File: src/rtl/flopr_pipe.sv
// flopr_pipe: elastic pipeline register. A WIDTH-bit payload moves through
// DEPTH register stages. The design tracks a valid bit per stage, collapses
// bubbles, stalls under backpressure, supports a synchronous flush and keeps
// a registered occupancy count.
//
// Handshake: a transfer happens on a rising edge when valid and ready are
// both high in the cycle before that edge. On the input side this is
// in_valid & in_ready. On the output side it is out_valid & out_ready, and
// out_valid is already masked by flush. A producer may assert valid without
// waiting for ready. While out_valid=1 and out_ready=0, out_data stays
// stable. in_ready is combinational from out_ready through the stage chain.
module flopr_pipe #(
   parameter int WIDTH = 8,
   parameter int DEPTH = 2,
   localparam int CW   = $clog2(DEPTH + 1)
) (
   input  logic             clk,
   input  logic             reset,
   input  logic             flush,
   input  logic             in_valid,
   input  logic [WIDTH-1:0] in_data,
   output logic             in_ready,
   output logic             out_valid,
   output logic [WIDTH-1:0] out_data,
   input  logic             out_ready,
   output logic [CW-1:0]    count
);

   logic [DEPTH-1:0] r_v;
   logic [WIDTH-1:0] r_d [DEPTH];
   logic [CW-1:0]    r_count;

   logic [DEPTH-1:0] w_adv;
   logic             w_in_ready;
   logic             w_push;
   logic             w_pop;

   // A stage may advance when some stage at or beyond it is empty, or when
   // the output is being drained. This is the unrolled form of
   // adv[i] = !v[i] | adv[i+1]. It avoids a self-referencing vector.
   for (genvar g = 0; g < DEPTH; g++) begin : g_adv
      assign w_adv[g] = out_ready | ~(&r_v[DEPTH-1:g]);
   end

   assign w_in_ready = w_adv[0] & ~flush;
   assign w_push     = in_valid & w_in_ready;
   assign w_pop      = r_v[DEPTH-1] & out_ready & ~flush;

   assign in_ready  = w_in_ready;
   assign out_valid = r_v[DEPTH-1] & ~flush;
   assign out_data  = r_d[DEPTH-1];
   assign count     = r_count;

   // Stage registers: reset clears everything. Flush drops the valid bits
   // and leaves the data. Otherwise each advancing stage loads from the
   // stage behind it.
   always_ff @(posedge clk) begin
      if (reset) begin
         r_v <= '0;
         for (int i = 0; i < DEPTH; i++) begin
            r_d[i] <= '0;
         end
      end else if (flush) begin
         r_v <= '0;
      end else begin
         if (w_adv[0]) begin
            r_v[0] <= w_push;
            r_d[0] <= in_data;
         end
         for (int i = 1; i < DEPTH; i++) begin
            if (w_adv[i]) begin
               r_v[i] <= r_v[i-1];
               r_d[i] <= r_d[i-1];
            end
         end
      end
   end

   // Occupancy: count input and output transfers. A push and a pop in the
   // same cycle cancel, so the count always equals the number of set valid
   // bits.
   always_ff @(posedge clk) begin
      if (reset || flush) begin
         r_count <= '0;
      end else if (w_push && !w_pop) begin
         r_count <= r_count + CW'(1);
      end else if (w_pop && !w_push) begin
         r_count <= r_count - CW'(1);
      end
   end

endmodule

File: config.mk
export PLATFORM = ihp-sg13g2
export DESIGN_NAME = flopr_pipe
export DESIGN_NICKNAME = d
export VERILOG_FILES = /design/src/rtl/flopr_pipe.sv
export SDC_FILE = /design/constraint.sdc
export NUM_CORES = 1
export LEC_CHECK = 0
export BUFFER_PORTS_ARGS = -buffer_cell sg13g2_buf_4
export CORE_MARGIN = 20
export CORE_UTILIZATION = 45
export DETAILED_ROUTE_END_ITERATION = 6
export PLACE_DENSITY = 0.68
export SLEW_MARGIN = 30
export SYNTH_ARGS = -nofsm -noshare
export SYNTH_HDL_FRONTEND = slang
export SYNTH_SLANG_ARGS = --single-unit
File: constraint.sdc
create_clock -name clk -period 1.01 [get_ports clk]
set_input_delay 0.0505 -clock clk [delete_from_list [all_inputs] [get_ports clk]]
set_output_delay 0.0505 -clock clk [all_outputs]
set_load 0.05 [all_outputs]
==> flow_metrics.py <==
metrics = {
    "clock_tree": {
        "clock_latency_ns": 0.19,
        "cts-root-buf": "buf_2",
        "cts_tree": "built",
        "clk_path_buf_depth": 2,
        "numCtsBuffers": 5,
        "htreeDepth": 2,
        "cts_num_sinks": 20,
        "clk_pin_slew_worst_paths_ns": 0.06,
    },
    "detailed_routing": {
        "remaining_drc_errors": 0,
        "vias": 713,
        "wl_per_cell_um": 19.7,
        "drtIter0Drc": 28,
        "wl_um": 2910,
        "drtAntennaViolNets": 0,
        "first_pass_iters": 4,
        "vias_per_cell": 4.82,
    },
    "outcome": {
        "outcome": "completed",
    },
    "min_path": {
        "hold_path.class": "in -> reg",
    },
    "place": {
        "post-place-ws_ns": 0.0572,
        "dp_hpwl_um": 2320,
        "place_congestion": 0.508,
        "portBuffers": 24,
    },
    "setup_path": {
        "required_ns": 0.96,
        "crit_fanout": 8,
        "cp_data_arrival_time_ns": 0.88,
        "crit_type": "reg -> out",
        "worstSetupStartpointType": "flip-flop",
        "cp-end-kind": "primary output",
    },
    "yosys": {
        "synth_common_cells": "32 x nand2_1, 20 x dfrbpq_1, 17 x a21oi_1",
        "yosysUniqueCellTypes": 21,
        "yosys_warnings": 1,
        "synth_area_leaders": "dfrbpq_1 56%, nand2_1 13%, a21oi_1 8.8%",
        "synthesis.area_um2": 1750,
        "syn_avg_cell_area_um2": 17.0,
        "synth_seq_cells": 20,
        "ys_seq_area_share_pct": 56.0,
        "synth_top_area_share_pct": 56.0,
        "synthFlopType": "dfrbpq_1",
        "yosysMostFrequentCell": "nand2_1",
        "yosys.area.top_type": "dfrbpq_1",
        "synth_cells": 103,
    },
    "final_layout": {
        "antenna_cells": 0,
        "drive_above_1_share_pct": 24.3,
        "fin_nets": 163,
        "syn_to_final_growth_pct": 27.4,
        "nFillCells": 176,
    },
    "power_and_ir_drop": {
        "p_clk_share_pct": 17.0,
        "switching_share_pct": 16.4,
        "p_switching_w": 0.000248,
        "power_density_nw_per_um2": 677,
        "combPwrFrac_pct": 9.3,
        "p_int_w": 0.00126,
        "ir_drop_mv": 4.52,
        "p_leak_nw": 93.7,
        "power_frac_seq_pct": 73.7,
    },
    "timing": {
        "drv_fanout": 0,
        "hold_viol_final": 0,
        "final_max_slew_viol_count": 0,
        "setup_violations": 0,
        "setup_slack_ns": 0.0826,
        "rsz0062_at_grt": "no",
        "tns_ns": 0,
        "period_share_pct": 91.8,
        "clock.fmax_mhz": 1080,
        "fin_crit_ns": 0.927,
        "max-slew-margin-rel_pct": 93.8,
        "fin_skew_ns": 0.00500,
        "worst_pin_slew_ns": 0.156,
    },
    "global_routing": {
        "grt_pass1_wl_um": 4850,
        "grt_max_degree": 9,
        "grt_usage_pct": 4.29,
        "antenna_found_initial": 0,
        "grt_pass1_vias": 805,
        "overflow": 0,
    },
    "floorplan": {
        "die_w_um": 102,
        "start_util_pct": 49.8,
        "dieArea_um2": 10500,
        "ioPinCount": 25,
        "fp.dieH_um": 102,
        "rows": 15,
        "coreArea_um2": 3510,
        "tapCellCount": 0,
    },
    "flow_run": {
        "cap_violations": 0,
    },
}
==> stage by stage <==
stage	cell area, um^2	utilization [%]	hold slack (ns)	power, W	cells
floorplan	1890	-	0.108	0.00121	122
global placement	2130	60.7	0.204	0.00126	139
detailed placement	2130	60.7	0.201	0.00126	139
CTS	2200	62.8	0.0100	0.00152	145
global route	2230	63.5	0.0132	0.00156	148
finish	2230	63.5	0.0197	0.00151	148
==> kinds of logic after synthesis <==
family	count (synthesis)	share of synthesized area, %
buffers and inverters	14	9.54
XOR/XNOR	2	1.66
flip-flops	20	56.0
other	1	0.415
AO/OA/AOI/OAI	21	11.5
AND/OR/NAND/NOR	45	20.9
==> worst max-delay path, cell delays in order (launching register included) <==
cell	delay, ns
dfrbpq_2	0.20
nor2b_2	0.10
a21o_2	0.16
inv_8	0.04
buf_2	0.09
buf_8	0.09
==> cell type report <==
| class | instances | area, um^2 | share of cell area (%) |
|---|---|---|---|
| Tie cell | 20 | 145 | 6.51 |
| Inverter | 1 | 18.1 | 0.814 |
| Timing Repair Buffer | 34 | 441 | 19.8 |
| Clock buffer | 5 | 45.4 | 2.04 |
| Multi-Input combinational cell | 68 | 597 | 26.8 |
| Sequential cell | 20 | 982 | 44.1 |
==> sequential cells by signal, indices dropped and copies added (netlist names) <==
signal	flops
r_v	2
r_d	16
count	2
==> power by group through the flow <==
stage	Combinational, W	Sequential (W)	Clock, W
after floorplan	0.0000868	0.00113	0
after global placement	0.000130	0.00113	0
after detailed placement	0.000131	0.00113	0
after CTS	0.000137	0.00111	0.000267
after global routing	0.000155	0.00111	0.000293
final	0.000140	0.00111	0.000257
==> cells in the final DEF (no fill, tap or decap) <==
cell type / synthesis / routed
buf_1: 11 / 8
buf_2: 0 / 6
nand2_1: 32 / 32
nor4_2: 1 / 1
tiehi: 1 / 20
o21ai_1: 1 / 1
dfrbpq_1: 20 / 19
buf_4: 0 / 23
inv_8: 1 / 1
or2_1: 1 / 1
a21oi_1: 17 / 17
nor2b_1: 1 / 1
buf_8: 1 / 1
xor2_1: 2 / 2
and2_1: 2 / 2
nor2b_2: 1 / 1
a21o_2: 0 / 1
and3_1: 1 / 1
nor3_1: 3 / 3
a22oi_1: 1 / 1
a21oi_2: 1 / 1
dfrbpq_2: 0 / 1
dlygate4sd3_1: 0 / 1
nor2_1: 3 / 3
==> layer usage <==
| metal | track usage (%) | share of wire (%) | vias to the layer above | wire (um) |
|---|---|---|---|---|
| Metal1 | - | - | 413 | - |
| Metal2 | 11.3 | 56 | 296 | 1630 |
| Metal4 | 0 | 0.41 | 0 | 12 |
| Metal3 | 6.46 | 44 | 4 | 1270 |
| Metal5 | 0 | 0 | - | 0 |
==> repair_timing <==
item	4_1_cts	5_1_grt
hold buffers	1	0
resized for setup	3	1
pin swaps	0	1
endpoints found under the setup margin	1	2
gates cloned	0	0
endpoints found under the hold margin	4	0
setup buffers	0	3
==> path summary, 6_finish.rpt <==
path | endpoint | start | depth (start not counted) | slack (ns)
max | in_ready | r_v[1]$_SDFFE_PP0P_ | 5 | 0.08
min reg2reg | r_d[0][14]$_SDFFCE_PN0P_ | r_d[0][14]$_SDFFCE_PN0P_ | 2 | 0.30
max reg2reg | r_d[0][8]$_SDFFCE_PN0P_ | r_v[1]$_SDFFE_PP0P_ | 5 | 0.12
min | r_d[0][5]$_SDFFCE_PN0P_ | in_data[5] | 3 | 0.02
Note: power is estimated with default switching activity, not from simulation.
